## config.mk

```make
export PLATFORM = asap7
export DESIGN_NAME = mem_req_arbiter
export DESIGN_NICKNAME = d
export VERILOG_FILES = /design/src/rtl/mem_arb_pkg.sv /design/src/rtl/mem_arb_pick.sv /design/src/rtl/mem_req_arbiter.sv
export SDC_FILE = /design/constraint.sdc
export NUM_CORES = 1
export LEC_CHECK = 0
export BUFFER_PORTS_ARGS = -buffer_cell BUFx2_ASAP7_75t_R
export CORE_AREA = 1 1 56.4 56.6
export CORNER = BC
export DETAILED_ROUTE_END_ITERATION = 8
export DIE_AREA = 0 0 57.4 57.6
export SLEW_MARGIN = 5
export SYNTH_ARGS = -nofsm -noshare
export SYNTH_HDL_FRONTEND = slang
export SYNTH_HIERARCHICAL = 1
export SYNTH_MINIMUM_KEEP_SIZE = 0
export SYNTH_SLANG_ARGS = --single-unit
```

## constraint.sdc

```tcl
# times in ps, capacitances in fF
create_clock -name clk -period 645 [get_ports clk]
set_clock_uncertainty 5 [all_clocks]
set_input_delay 32.25 -clock clk [delete_from_list [all_inputs] [get_ports clk]]
set_output_delay 32.25 -clock clk [all_outputs]
set_load 2 [all_outputs]
```

## src/rtl/mem_arb_pkg.sv

```systemverilog
// Shared types for the bmem line-port arbiters: owner/state encodings, request payload, line-address helper.
package mem_arb_pkg;

    localparam int unsigned LINE_OFF_W = 5;
    localparam int unsigned ADDR_W     = 32;
    localparam int unsigned LINE_W     = 256;

    typedef enum logic [1:0] {
        OWN_NONE = 2'd0,
        OWN_D    = 2'd1,
        OWN_I    = 2'd2,
        OWN_PF   = 2'd3
    } owner_t;

    typedef enum logic [1:0] {
        IDLE  = 2'd0,
        BUSY  = 2'd1,
        DRAIN = 2'd2
    } state_t;

    typedef struct packed {
        logic [ADDR_W-1:0] addr;
        logic              read;
        logic              write;
        logic [LINE_W-1:0] wdata;
    } mem_req_t;

    // Clears the byte-in-line offset so the adapter always sees a line-aligned address.
    function automatic logic [ADDR_W-1:0] line_addr(input logic [ADDR_W-1:0] a);
        return a & ~ADDR_W'((1 << LINE_OFF_W) - 1);
    endfunction

endpackage

```

## src/rtl/mem_arb_pick.sv

```systemverilog
// Combinational priority select: starved icache, then dcache, then icache, then prefetch.
module mem_arb_pick
    import mem_arb_pkg::*;
(
    input  logic   d_req,
    input  logic   i_req,
    input  logic   pf_req,
    input  logic   starved,
    output owner_t pick_c
);

    always_comb begin
        pick_c = OWN_NONE;
        if (starved && i_req) begin
            pick_c = OWN_I;
        end else if (d_req) begin
            pick_c = OWN_D;
        end else if (i_req) begin
            pick_c = OWN_I;
        end else if (pf_req) begin
            pick_c = OWN_PF;
        end
    end

endmodule

```

## src/rtl/mem_req_arbiter.sv

```systemverilog
// Shares the single line-wide bmem adapter port among dcache, icache and prefetcher, one line in flight.
// Optional MEM_ARB_PF_MERGE_EN folds an icache read into an in-flight prefetch of the same line.
module mem_req_arbiter
    import mem_arb_pkg::*;
#(
    parameter int unsigned STARVE_LIMIT = 4,
    parameter int unsigned CNT_W        = 4
) (
    input  logic              clk,
    input  logic              rst,
    input  logic [ADDR_W-1:0] dcache_addr,
    input  logic              dcache_read,
    input  logic              dcache_write,
    input  logic [LINE_W-1:0] dcache_wdata,
    output logic [LINE_W-1:0] dcache_rdata,
    output logic              dcache_resp,
    input  logic [ADDR_W-1:0] icache_addr,
    input  logic              icache_read,
    output logic [LINE_W-1:0] icache_rdata,
    output logic              icache_resp,
    input  logic [ADDR_W-1:0] pf_addr,
    input  logic              pf_read,
    output logic [LINE_W-1:0] pf_rdata,
    output logic              pf_resp,
    output logic [ADDR_W-1:0] mem_addr,
    output logic              mem_read,
    output logic              mem_write,
    output logic [LINE_W-1:0] mem_wdata,
    input  logic [LINE_W-1:0] mem_rdata,
    input  logic              mem_resp,
    output logic [1:0]        owner
);

    state_t           state_q, state_d;
    owner_t           owner_q, owner_d;
    owner_t           pick_c;
    mem_req_t         req_q, req_d;
    logic [CNT_W-1:0] cnt_q, cnt_d;
    logic             merge_q, merge_d;
    logic             merge_now_c, starved_c, done_c;

    assign starved_c = (cnt_q == CNT_W'(STARVE_LIMIT));
    assign done_c    = (state_q == BUSY) && mem_resp;

    mem_arb_pick u_pick (
        .d_req   (dcache_read | dcache_write),
        .i_req   (icache_read),
        .pf_req  (pf_read),
        .starved (starved_c),
        .pick_c  (pick_c)
    );

`ifdef MEM_ARB_PF_MERGE_EN
    assign merge_now_c = (state_q == BUSY) && (owner_q == OWN_PF) && icache_read
                         && (line_addr(icache_addr) == req_q.addr);
`else
    assign merge_now_c = 1'b0;
`endif

    // Completion is routed only to the owner (and to a merged icache).
    always_comb begin
        dcache_resp  = done_c && (owner_q == OWN_D);
        icache_resp  = done_c && ((owner_q == OWN_I) || merge_q || merge_now_c);
        pf_resp      = done_c && (owner_q == OWN_PF);
        dcache_rdata = dcache_resp ? mem_rdata : '0;
        icache_rdata = icache_resp ? mem_rdata : '0;
        pf_rdata     = pf_resp     ? mem_rdata : '0;
    end

    always_comb begin
        state_d = state_q;
        owner_d = owner_q;
        req_d   = req_q;
        cnt_d   = cnt_q;
        merge_d = merge_q;
        unique case (state_q)
            IDLE: begin
                if (pick_c != OWN_NONE) begin
                    state_d = BUSY;
                    owner_d = pick_c;
                end
                unique case (pick_c)
                    OWN_D: begin
                        req_d.addr  = line_addr(dcache_addr);
                        req_d.write = dcache_write;
                        req_d.read  = ~dcache_write;
                        req_d.wdata = dcache_wdata;
                        if (icache_read && !starved_c) begin
                            cnt_d = cnt_q + CNT_W'(1);
                        end
                    end
                    OWN_I: begin
                        req_d.addr  = line_addr(icache_addr);
                        req_d.read  = 1'b1;
                        req_d.write = 1'b0;
                        req_d.wdata = '0;
                        cnt_d       = '0;
                    end
                    OWN_PF: begin
                        req_d.addr  = line_addr(pf_addr);
                        req_d.read  = 1'b1;
                        req_d.write = 1'b0;
                        req_d.wdata = '0;
                    end
                    default: ;
                endcase
            end
            BUSY: begin
                merge_d = merge_q | merge_now_c;
                if (merge_now_c) begin
                    cnt_d = '0;
                end
                if (mem_resp) begin
                    req_d.read  = 1'b0;
                    req_d.write = 1'b0;
                    owner_d     = OWN_NONE;
                    state_d     = DRAIN;
                end
            end
            DRAIN: begin
                merge_d = 1'b0;
                state_d = IDLE;
            end
            default: state_d = IDLE;
        endcase
    end

    always_ff @(posedge clk or posedge rst) begin
        if (rst) begin
            state_q <= IDLE;
            owner_q <= OWN_NONE;
            req_q   <= '0;
            cnt_q   <= '0;
            merge_q <= 1'b0;
        end else begin
            state_q <= state_d;
            owner_q <= owner_d;
            req_q   <= req_d;
            cnt_q   <= cnt_d;
            merge_q <= merge_d;
        end
    end

    assign mem_addr  = req_q.addr;
    assign mem_read  = req_q.read;
    assign mem_write = req_q.write;
    assign mem_wdata = req_q.wdata;
    assign owner     = owner_q;

`ifndef SYNTHESIS
    always @(posedge clk) begin
        if (!rst) begin
            assert (!(dcache_read && dcache_write))
                else $error("dcache_read and dcache_write asserted together");
            assert (!(mem_resp && (state_q != BUSY)))
                else $error("mem_resp received with no transaction outstanding");
        end
    end
`endif

endmodule

```

Word-level counts from Yosys, hierarchy flattened

Index checks and enable logic that the tools add are counted.

Output and inout bits: 1,063
Bits of input ports: 615
Word-level logic and storage cells: 56
Register bits after elaboration: 298

Bitwise gates (word level): 2
$add $sub $neg: 1
Muxes and demuxes: 17
Reductions and logical operators: 17
Eq/ne operators: 12

Operators by type and width:

| kind                                                   | count |
|---|---|
| case mux 290 bit (3 select lines)                      | 1 |
| two-way mux 256 bit                                    | 3 |
| two-way mux 2 bit                                      | 8 |
| case mux 2 bit (2 select lines)                        | 3 |
| AND reduction 3 bit                                    | 3 |
| == test 2 bit (second input constant)                  | 4 |
| case mux 4 bit (2 select lines)                        | 1 |
| == test 2 x 1 -> 1 bit (second input constant)         | 3 |
| logical AND 1 bit                                      | 6 |
| inequality test 2 bit (second input constant)          | 3 |
| nonzero test 2 bit                                     | 3 |
| adder 4 x 1 -> 4 bit (second input constant)           | 1 |
| == test 4 x 3 -> 1 bit (second input constant)         | 1 |
| two-way mux 4 bit                                      | 1 |
| inequality test 4 x 1 -> 1 bit (second input constant) | 1 |
| AND reduction 2 bit                                    | 2 |
| nonzero test 3 bit                                     | 1 |
| zero test 2 bit                                        | 1 |
| zero test 1 bit                                        | 1 |
| NOT 1 bit                                              | 1 |
| OR 1 bit                                               | 1 |

Longest topological paths before layout

Gate-level depths: netlist of the first run.

Depth after elaboration: 7
Depth in mapped cells: 10
Gate-level depth less buffers: 8

By module

The synthesis of the first run kept the hierarchy.

Modules (own cells, without submodules):

| module          | instances | area an instance (sq um) | cells an instance | sequential area each (sq um) |
|---|---|---|---|---|
| mem_req_arbiter | 1         | 263.723                  | 1,952             | 111.070 |
| mem_arb_pick    | 1         | 0.437                    | 5                 | 0.000 |

Worst setup path after synthesis of the first run

No wires, ideal clock.

Path type: register to register
From: reg cnt_q[0]
To: reg cnt_q[3]
Setup time: 15.3 ps
Stages on the path, launching flop included: 9
Clock period less this slack: 230.9 ps
Data arrival time: 210.6 ps
Buffers on the path: 1
Path slack: 414.1 ps
Required time: 624.7 ps
Cells stage by stage: DFFASRHQNx1 > AND4x1 > OAI21x1 > OA21x2 > BUFx2 > NAND2x1 > OR5x1 > OR3x1 > OAI21x1

Longest elaborated chain between the ends: 6
Elaborated cells on any way between the ends: 13
Classes of those cells: 1 x add/sub; 4 x eq/ne; 3 x mux; 5 x reduce/logical

RTL lines:

| element                                                                             | RTL line               | RTL |
|---|---|---|
| from (decl)                                                                         | mem_req_arbiter.sv:38  | `logic [CNT_W-1:0] cnt_q, cnt_d;` |
| from (signal assigned)                                                              | mem_req_arbiter.sv:139 | `cnt_q <= cnt_d;` |
| == test 4 x 3 -> 1 bit (*)                                                          | mem_req_arbiter.sv:42  | `assign starved_c = (cnt_q == CNT_W'(STARVE_LIMIT));` |
| net starved_c                                                                       | mem_req_arbiter.sv:40  | `logic merge_now_c, starved_c, done_c;` |
| logical AND 1 bit (*)                                                               | mem_arb_pick.sv:14     | `if (starved && i_req) begin` |
| two-way mux 2 bit (*)                                                               | mem_arb_pick.sv:14     |  |
| net pick_c[0]                                                                       | mem_req_arbiter.sv:36  | `owner_t pick_c;` |
| == test 2 x 1 -> 1 bit / == test 2 bit (equally long branches)                      | mem_req_arbiter.sv:82  | `unique case (pick_c)` |
| inequality test 2 bit (no source line) / nonzero test 2 bit (equally long branches) | -                      |  |
| AND reduction 3 bit (no source line)                                                | -                      |  |

Mark *: on every way through the listed nets, which the timed path passes. The rest lies on a longest branch. The select of a mux whose other input is x is not followed.
A chain may end at the register's enable or synchronous reset.

Worst setup path in the final report of the first run

From: reg cnt_q[0]
To: reg req_q (netlist bit mem_wdata[9])

Longest elaborated chain between the ends: 6
Elaborated cells on any way between the ends: 9
Classes of those cells: 4 x eq/ne; 2 x mux; 3 x reduce/logical

RTL lines:

| element                                                        | RTL line               | RTL |
|---|---|---|
| == test 4 x 3 -> 1 bit (*)                                     | mem_req_arbiter.sv:42  |  |
| net starved_c                                                  | mem_req_arbiter.sv:40  |  |
| logical AND 1 bit (*)                                          | mem_arb_pick.sv:14     |  |
| two-way mux 2 bit (*)                                          | mem_arb_pick.sv:14     |  |
| net pick_c[1]                                                  | mem_req_arbiter.sv:36  |  |
| == test 2 x 1 -> 1 bit / == test 2 bit (equally long branches) | mem_req_arbiter.sv:82  |  |
| nonzero test 3 bit (no source line)                            | -                      |  |
| AND reduction 2 bit (no source line)                           | -                      |  |
| to (signal assigned)                                           | mem_req_arbiter.sv:138 | `req_q <= req_d;` |
| to (decl)                                                      | mem_req_arbiter.sv:37  | `mem_req_t req_q, req_d;` |

Marked as above.

==> reports/qor.yml, run 1 <==
synthCells: 1957
yosysUniqueCellTypes: 32
crit_required_ps: 705
avgSynthCellArea_um2: 0.135
grt_usage_pct: 9.45
fin_crit_sh_pct: 72.4
setup_viol: 0
routed_wl_um: 27900
crit_fanout: 98
power_mw: 4.73
tightest_slew_ps: 290
hpwl_um: 24300
dr.first_iter.drc_count: 782
synthSimpleGateAreaFrac_pct: 30.1
crit_buf_inv: 3
firstDrtPassIters: 5
grt.overflow.total: 0
p_per_area_nw_per_um2: 9690
max_freq_ghz: 2.14
status: "complete, no violations"
numClockSinks: 293
drtAntennaViolNets: 0
slew_viol_final: 0
syn_to_final_growth_pct: 84.9
place_inst: 4394
ctsRootBufferMaster: "BUFx16f"
reg2reg_from: "cnt_q[0]"
diodes: 0
viasPerCell: 6.62
die_area_um2: 3310
clkLatencyLatePin_ps: 68
cts_resized: 0
synth-adder-area-share_pct: 0
cp_common_cell: "OAI21x1"
place_congestion: 0.762
seq_area_frac_synth_pct: 42.0
rows: 205
critical_path.slowest_cell: "INVx1"
yosys_warnings: 33
clk_path_buf_depth: 3
path_clk_slew_ps: 15
synthXorXnorAreaFrac_pct: 0
crit_chain: "AND4x1, OAI21x1, OAI21x1, INVx1, AND3x4, BUFx3, AO22x1, BUFx2"
fin_tns_setup_ps: 0
h-tree-depth: 1
die_w_um: 57.4
reg2reg_depth: 8
rsz0062_at_grt: "false"
grt_max_degree: 118
io_buffers: 1657
cts_setup_buffers: 0
critPathLaunch: "cnt_q[0]"
fin_ws_ps: 178
r2r_setup_slack_ps: 178
worst_hold_slack_ps: 4.51
period_minus_slack_ps: 467
cp-start-kind: "flip-flop"
final_layout_size_suffix_gt1_share_pct: 74.7
ir_worst_vdd_mv: 3.32
final_nets: 5428
cpLargestDelayFamily: "buffers and inverters"
synth_area_um2: 264
dp_slack_ps: 251
cts_tree: "done"
fin_cells: 5443
grt_first_pass_wirelength_um: 32700
timing.rr.end: "mem_wdata[9]"
cp-end-kind: "flip-flop"
endpoint: "mem_wdata[9]"
route.detailed.drc: 0
mostFrequentLayoutCell: "BUFx2"
p_leak_nw: 280
cts_buffers: 20
min_path_type: "input pin to flip-flop"
core_area_um2: 3060
die_y_um: 57.6
initial_core_util_pct: 8.62
cap_violations: 0
relSlewSlack_pct: 9.39
ios: 1678
synth_comb_area_leader: "simple AND/OR/NAND/NOR gates"
cp_slowest_stage_delay_ps: 66
layout_common_cells: "2,674 x BUFx2, 706 x AND2x2, 293 x DFFASRHQNx1, 293 x TIEHIx1, 292 x INVx1"
arrival_ps: 526
cp.depth: 8
crit_type: "flip-flop to flip-flop"
ys_seq_elements: 293
synth-compound-area-share_pct: 16.7
grt_pass1_vias: 29400
wl_per_cell_um: 5.13
hold_viol_final: 0
dr_total_vias: 36000
[tightest hold or removal path, delay by kind of cell]
kind,cells,cell delay [ps]
AOI/OAI and AO/OA,1,13
buffers and inverters,4,47
[worst min path at each step]
stage                                end  slack [ps]  cells past startpoint         startpoint
after floorplan               state_q[0]          23                      1           mem_resp
after global placement          cnt_q[3]          35                      1           cnt_q[3]
after detailed placement        cnt_q[2]          35                      1           cnt_q[2]
after CTS                   mem_wdata[2]         -16                      5    dcache_wdata[2]
after global routing       mem_wdata[28]          -4                      5   dcache_wdata[28]
final                     mem_wdata[243]           5                      5  dcache_wdata[243]
[logic make-up (layout without fill, tap and decap cells)]
logic type	after synthesis	in the layout
buffers and inverters	460	3033
AO/OA/AOI/OAI	360	360
other	2	298
flip-flops	293	293
AND/OR/NAND/NOR	842	842
[flip-flops by register name, indices dropped and copies added, names as in the netlist]
| register | flops |
|---|---|
| owner | 2 |
| mem_addr | 27 |
| state_q | 2 |
| cnt_q | 4 |
| mem_write | 1 |
| mem_wdata | 256 |
| mem_read | 1 |
[metrics by stage]
step | utilization, % | instance area [µm²]
global placement | 13.2 | 403
floorplan | - | 277
finish | 15.9 | 488
global route | 15.9 | 488
detailed placement | 13.2 | 403
CTS | 15.6 | 479
[cell type report]
class / count / area (µm²)
Clock inverter: 8 / 2.04
Inverter: 296 / 13.0
Timing Repair Buffer: 2702 / 198
Tie cell: 298 / 13.0
Clock buffer: 27 / 9.27
Tap cell: 617 / 18.0
Fill cell: 12200 / 2580
Sequential cell: 293 / 111
Multi-Input combinational cell: 1202 / 124
[power breakdown]
group	switching [mW]	internal (mW)	total [mW]
clock	0.300	0.441	0.741
sequential	0.110	1.07	1.18
combinational	1.51	1.30	2.82
total	1.92	2.81	4.73
[synthesized netlist by cell type]
cell type    number  area [µm²]
AND2x2          706        61.8
AND2x4           90        13.1
AND3x2            1       0.102
AND3x4            2       0.408
AND4x1            1       0.102
AND5x1            1       0.117
AND5x2            1       0.292
AO21x1           56        4.90
AO21x2            1       0.102
AO22x1          257        33.7
AO32x1            3       0.350
AOI211x1          2       0.350
AOI21x1           3       0.350
BUFx12f           2       0.525
BUFx2            67        4.88
BUFx3            50        4.37
BUFx6f           45        6.56
DFFASRHQNx1     293         111
INVx1           293        12.8
INVx2             2       0.117
INVx3             1      0.0729
NAND2x1           4       0.350
NAND2x2           1       0.146
OA211x2          27        3.15
OA21x2            4       0.408
OAI21x1           7       0.816
OR2x2            29        2.54
OR3x1             4       0.350
OR4x1             1       0.102
OR5x1             1       0.117
TIEHIx1           1      0.0437
TIELOx1           1      0.0437
[layer usage]
metal  vias to the layer above  track usage, %  routed length [µm]
M1                       11500               -                   -
M2                       18600            17.0                8350
M3                        4377            16.0               11000
M4                        1440            8.49                5370
M5                          86            5.56                2930
M6                          22           0.474                 218
M7                           -          0.0595                  79
[repair_timing]
item | CTS | global route
endpoints found under the hold margin | 338 | 125
hold buffers | 888 | 125
endpoints found under the setup margin | 0 | 0
Note: power is estimated with default switching activity, not from simulation.
==> run 2: changes to the inputs <==
==> constraint.sdc (replaced) <==
# times in ps, capacitances in fF
create_clock -name clk -period 380 [get_ports clk]
set_clock_uncertainty 5 [all_clocks]
set_input_delay 19 -clock clk [delete_from_list [all_inputs] [get_ports clk]]
set_output_delay 19 -clock clk [all_outputs]
set_load 2 [all_outputs]
==> reports/qor.yml, run 2 (synthesized netlist as in run 1, its figures left out) <==
status: "complete, no violations"
timing.rr.end: "mem_wdata[183]"
relSlewSlack_pct: 43.0  # +34 points
fin_ws_ps: 13.6  # -165 ps
worst_hold_slack_ps: 4.57  # +0.0667 ps
final_cell_area_um2: 505  # +3.3%
dr_total_vias: 37200  # +3.1%
fin_util_pct: 16.5  # +0.53 points
min_path_type: "input pin to flip-flop"
reg2reg_depth: 8  # unchanged
drtAntennaViolNets: 0  # unchanged
rows: 205  # unchanged
hold_viol_final: 0  # unchanged
die_y_um: 57.6  # unchanged
ir_worst_vdd_mv: 6.60  # +99%
mostFrequentLayoutCell: "BUFx2"
h-tree-depth: 1  # unchanged
crit_required_ps: 438  # -267 ps
hold_depth: 6  # +1
slew_viol_final: 0  # unchanged
critPathLaunch: "cnt_q[0]"
hp-start: "dcache_wdata[245]"
setup_viol: 0  # unchanged
core_area_um2: 3060  # unchanged
cp-end-kind: "flip-flop"
place_congestion: 0.738  # -3.2%
wl_m3_um: 11600  # +5.2%
max_freq_ghz: 2.73  # +27%
syn_to_final_growth_pct: 91.0
cts_setup_buffers: 0  # unchanged
reg2reg_from: "cnt_q[0]"
crit_type: "flip-flop to flip-flop"
min_to: "mem_wdata[245]"
cts_tree: "done"
grt_max_degree: 86  # -27%
firstDrtPassIters: 4  # -1
ctsRootBufferMaster: "BUFx16f"
grt_usage_pct: 9.49  # +0.043 points
routed_wl_um: 28300  # +1.4%
hpwl_um: 24600  # +0.92%
wl_m2_um: 8260  # -1.0%
crit_fanout: 85  # -13%
cts_buffers: 19  # -5.0%
tightest_slew_ps: 182  # -107 ps
viasPerCell: 6.56  # -0.88%
arrival_ps: 424  # -102 ps
path_clk_slew_ps: 16  # about the same
dr.first_iter.drc_count: 690  # -12%
route.m4.wl_um: 5590  # +4.2%
p_leak_nw: 291  # +3.9%
r2r_setup_slack_ps: 14  # -165 ps
io_buffers: 1657  # unchanged
route.detailed.drc: 0  # unchanged
numClockSinks: 293  # unchanged
clk_path_buf_depth: 3  # unchanged
fin_crit_sh_pct: 96.4  # +24 points
cp-start-kind: "flip-flop"
rsz0062_at_grt: "false"
period_minus_slack_ps: 366  # -100 ps
placed_area_um2: 406  # +0.74%
cap_violations: 0  # unchanged
grt.overflow.total: 0  # unchanged
final_layout_size_suffix_gt1_share_pct: 75.8  # +1.1 points
grt_pass1_vias: 29700  # +0.97%
final_nets: 5649  # +4.1%
die_area_um2: 3310  # unchanged
layout_common_cells: "2,864 x BUFx2, 706 x AND2x2, 293 x DFFASRHQNx1, 293 x TIEHIx1, 292 x INVx1"
die_w_um: 57.4  # unchanged
clkLatencyLatePin_ps: 68  # about the same
fin_tns_setup_ps: 0  # unchanged
p_per_area_nw_per_um2: 16200  # +67%
wl_per_cell_um: 5.00  # -2.6%
initial_core_util_pct: 8.62  # unchanged
dp_slack_ps: 59.6  # -192 ps
largest_reg_flops: 256  # unchanged
grt_first_pass_wirelength_um: 32900  # +0.69%
diodes: 0  # unchanged
ios: 1678  # unchanged
-- run 2: area by class of cell --
type	instances	area (µm²)
Clock buffer	24	8.84
Clock inverter	10	1.78
Fill cell	12200	2560
Inverter	296	13.1
Multi-Input combinational cell	1202	124
Sequential cell	293	111
Tap cell	617	18.0
Tie cell	298	13.0
Timing Repair Buffer	2924	215
-- run 2: per-layer routing --
metal | vias up | GRT usage (%) | part of all wire (%)
M7 | - | 0.145 | 0.19
M6 | 28 | 0.870 | 1.0
M5 | 80 | 4.90 | 9.0
M4 | 1414 | 9.01 | 20
M3 | 4611 | 16.5 | 41
M2 | 19100 | 16.5 | 29
M1 | 11900 | - | -
-- run 2: worst max-delay path, cell delays in order, from the launching register on --
cell and delay, ps:
DFFASRHQNx1 58, AND4x1 32, OAI21x1 12, OA21x2 16, BUFx3 30, AND3x4 39, BUFx6f 41, AO22x1 42
BUFx2 16
-- run 2: worst max path at each step --
stage / slack (ps) / cells after the start / endpoint
3_5_place_dp: 60 / 7 / mem_wdata[1]
5_1_grt: 2 / 7 / icache_rdata[134]
6_report: 14 / 8 / mem_wdata[183]
3_3_place_gp: 63 / 7 / mem_wdata[251]
4_1_cts: 6 / 7 / icache_rdata[127]
2_1_floorplan: 80 / 1 / cnt_q[0]
-- run 2: metrics by stage --
stage	cells	total power, mW
global placement	4423	5.99
finish	5664	8.17
CTS	5349	8.04
detailed placement	4423	6.00
global route	5664	8.42
floorplan	2253	4.27
-- run 2: repair_timing --
| action | in CTS | in global routing |
|---|---|---|
| resized for setup | 0 | 0 |
| endpoints found under the hold margin | 373 | 252 |
| hold buffers | 892 | 315 |
-- run 2: where the power goes --
group / internal (mW) / leakage, nW / switching (mW)
Combinational: 2.29 / 248 / 2.66
Clock: 0.720 / 10.1 / 0.504
Sequential: 1.81 / 32.7 / 0.184
Total: 4.82 / 291 / 3.34
==> run 3: changes to the inputs <==
==> constraint.sdc (replaced) <==
# times in ps, capacitances in fF
create_clock -name clk -period 400 [get_ports clk]
set_clock_uncertainty 5 [all_clocks]
set_input_delay 20 -clock clk [delete_from_list [all_inputs] [get_ports clk]]
set_output_delay 20 -clock clk [all_outputs]
set_load 2 [all_outputs]
==> reports/qor.yml, run 3 (synthesized netlist as in run 1, its figures left out) <==
h-tree-depth: 1  # unchanged
core_area_um2: 3060  # unchanged
grt.overflow.total: 0  # unchanged
largest_reg_flops: 256  # unchanged
mostFrequentLayoutCell: "BUFx2"
fin_crit_sh_pct: 97.8
die_area_um2: 3310  # unchanged
status: "complete, no violations"
firstDrtPassIters: 6  # +2
hold_viol_final: 0  # unchanged
route.detailed.drc: 0  # unchanged
slew_viol_final: 0  # unchanged
crit_type: "flip-flop to output port"
relSlewSlack_pct: 33.0  # -10 points
place_congestion: 0.730  # -1.1%
max_freq_ghz: 2.56
dr.first_iter.drc_count: 761  # +10%
fin_tns_setup_ps: 0  # unchanged
cts_setup_buffers: 0  # unchanged
ctsRootBufferMaster: "BUFx16f"
hpwl_um: 24600  # +0.17%
arrival_ps: 366  # -58 ps
diodes: 0  # unchanged
grt_pass1_vias: 29500  # -0.53%
grt_first_pass_wirelength_um: 32800  # -0.26%
final_layout_size_suffix_gt1_share_pct: 76.1  # +0.28 points
cp-start-kind: "flip-flop"
clk_path_buf_depth: 3  # unchanged
numClockSinks: 293  # unchanged
cts_tree: "done"
layout_common_cells: "2,921 x BUFx2, 706 x AND2x2, 293 x DFFASRHQNx1, 293 x TIEHIx1, 292 x INVx1"
ios: 1678  # unchanged
initial_core_util_pct: 8.62  # unchanged
dr_total_vias: 37800  # +1.6%
crit_buf_inv: 3  # unchanged
io_buffers: 1657  # unchanged
crit_required_ps: 375  # -63 ps
p_per_area_nw_per_um2: 15500  # -4.1%
path_clk_slew_ps: 13  # -3 ps
crit_fanout: 77  # -9.4%
rows: 205  # unchanged
cap_violations: 0  # unchanged
grt_max_degree: 97  # +13%
drtAntennaViolNets: 0  # unchanged
die_w_um: 57.4  # unchanged
min_path_type: "input pin to flip-flop"
syn_to_final_growth_pct: 93.2
final_cell_area_um2: 510  # +1.2%
wl_per_cell_um: 4.97  # -0.58%
rsz0062_at_grt: "false"
crit_chain: "INVx3, AND5x2, BUFx4, AND2x2, BUFx2"
cp_slowest_stage_delay_ps: 65  # +7 ps
tightest_slew_ps: 214  # +31.9 ps
grt_usage_pct: 9.49  # about the same
final_nets: 5706  # +1.0%
placed_area_um2: 406  # about the same
p_leak_nw: 295  # +1.3%
ir_worst_vdd_mv: 6.93  # +5.0%
clkLatencyLatePin_ps: 68  # about the same
cp-end-kind: "output port"
cts_buffers: 21  # +2
period_minus_slack_ps: 391
viasPerCell: 6.60  # +0.54%
setup_viol: 0  # unchanged
die_y_um: 57.6  # unchanged
cpLargestDelayFamily: "buffers and inverters"
critical_path.slowest_cell: "DFFASRHQNx1"
routed_wl_um: 28500  # +0.46%
-- run 3: changes by cell type in the layout (fill, tap and decap cells not counted), sizes merged --
| cell | change |
|---|---|
| CKINVDC | +2 |
| BUF | +57 |
-- run 3: final timing paths --
| check | start | to | slack [ps] | cells past startpoint |
|---|---|---|---|---|
| setup / recovery | state_q[0] | dcache_rdata[9] | 9 | 5 |
| hold / removal | dcache_wdata[232] | mem_wdata[232] | 3 | 5 |
| setup reg to reg | cnt_q[2] | mem_wdata[133] | 44 | 10 |
| hold reg to reg | cnt_q[3] | cnt_q[3] | 36 | 1 |
| max in group asynchronous | rst | mem_wdata[198] | 274 | 8 |
| min in group asynchronous | rst | mem_wdata[96] | 33 | 8 |
-- run 3: worst min-delay path, stage by stage --
cell	delay [ps]
BUFx2	12
BUFx2	13
BUFx2	12
AO22x1	12
BUFx2	12
-- run 3: through the flow --
stage | setup slack [ps] | total power [mW] | hold WS, ps | utilization [%] | cells
after floorplan | 99.3 | 4.06 | 10.3 | - | 2253
after global placement | 75.2 | 5.70 | 28.5 | 13.3 | 4422
after detailed placement | 73.8 | 5.71 | 28.6 | 13.3 | 4422
after CTS | 9.25 | 7.76 | -38.9 | 15.8 | 5356
after global routing | 2.03 | 8.15 | -0.140 | 16.7 | 5723
final | 8.90 | 7.92 | 3.44 | 16.7 | 5723
-- run 3: area by class of cell --
type,instances,area [µm²]
clock buffer,26,9.56
clock inverter,12,2.43
fill,12100,2550
inverter,296,13.1
multi-input combinational,1202,124
sequential,293,111
tap,617,18.0
tie,298,13.0
timing repair buffer,2979,219
-- run 3: report_power, final --
part           leakage (nW)  switching [mW]  total, mW  internal (mW)
logic                   251            2.56       4.77           2.22
registers              32.7           0.181       1.90           1.72
clock network          11.0           0.505       1.25          0.745
-- run 3: layer usage --
metal	wire, µm	vias to the layer above	global-route usage (%)	part of all wire (%)
M2	8340	19400	16.8	29
M4	5600	1401	8.73	20
M7	130	-	0.324	0.46
M3	11500	4801	16.3	40
M5	2650	101	5.04	9.3
M1	-	12100	-	-
M6	253	36	0.619	0.89
-- run 3: repair_timing --
item                                   4_1_cts  5_1_grt
endpoints found under the hold margin      442      260
hold buffers                               896      367
setup endpoints to repair                    0        1
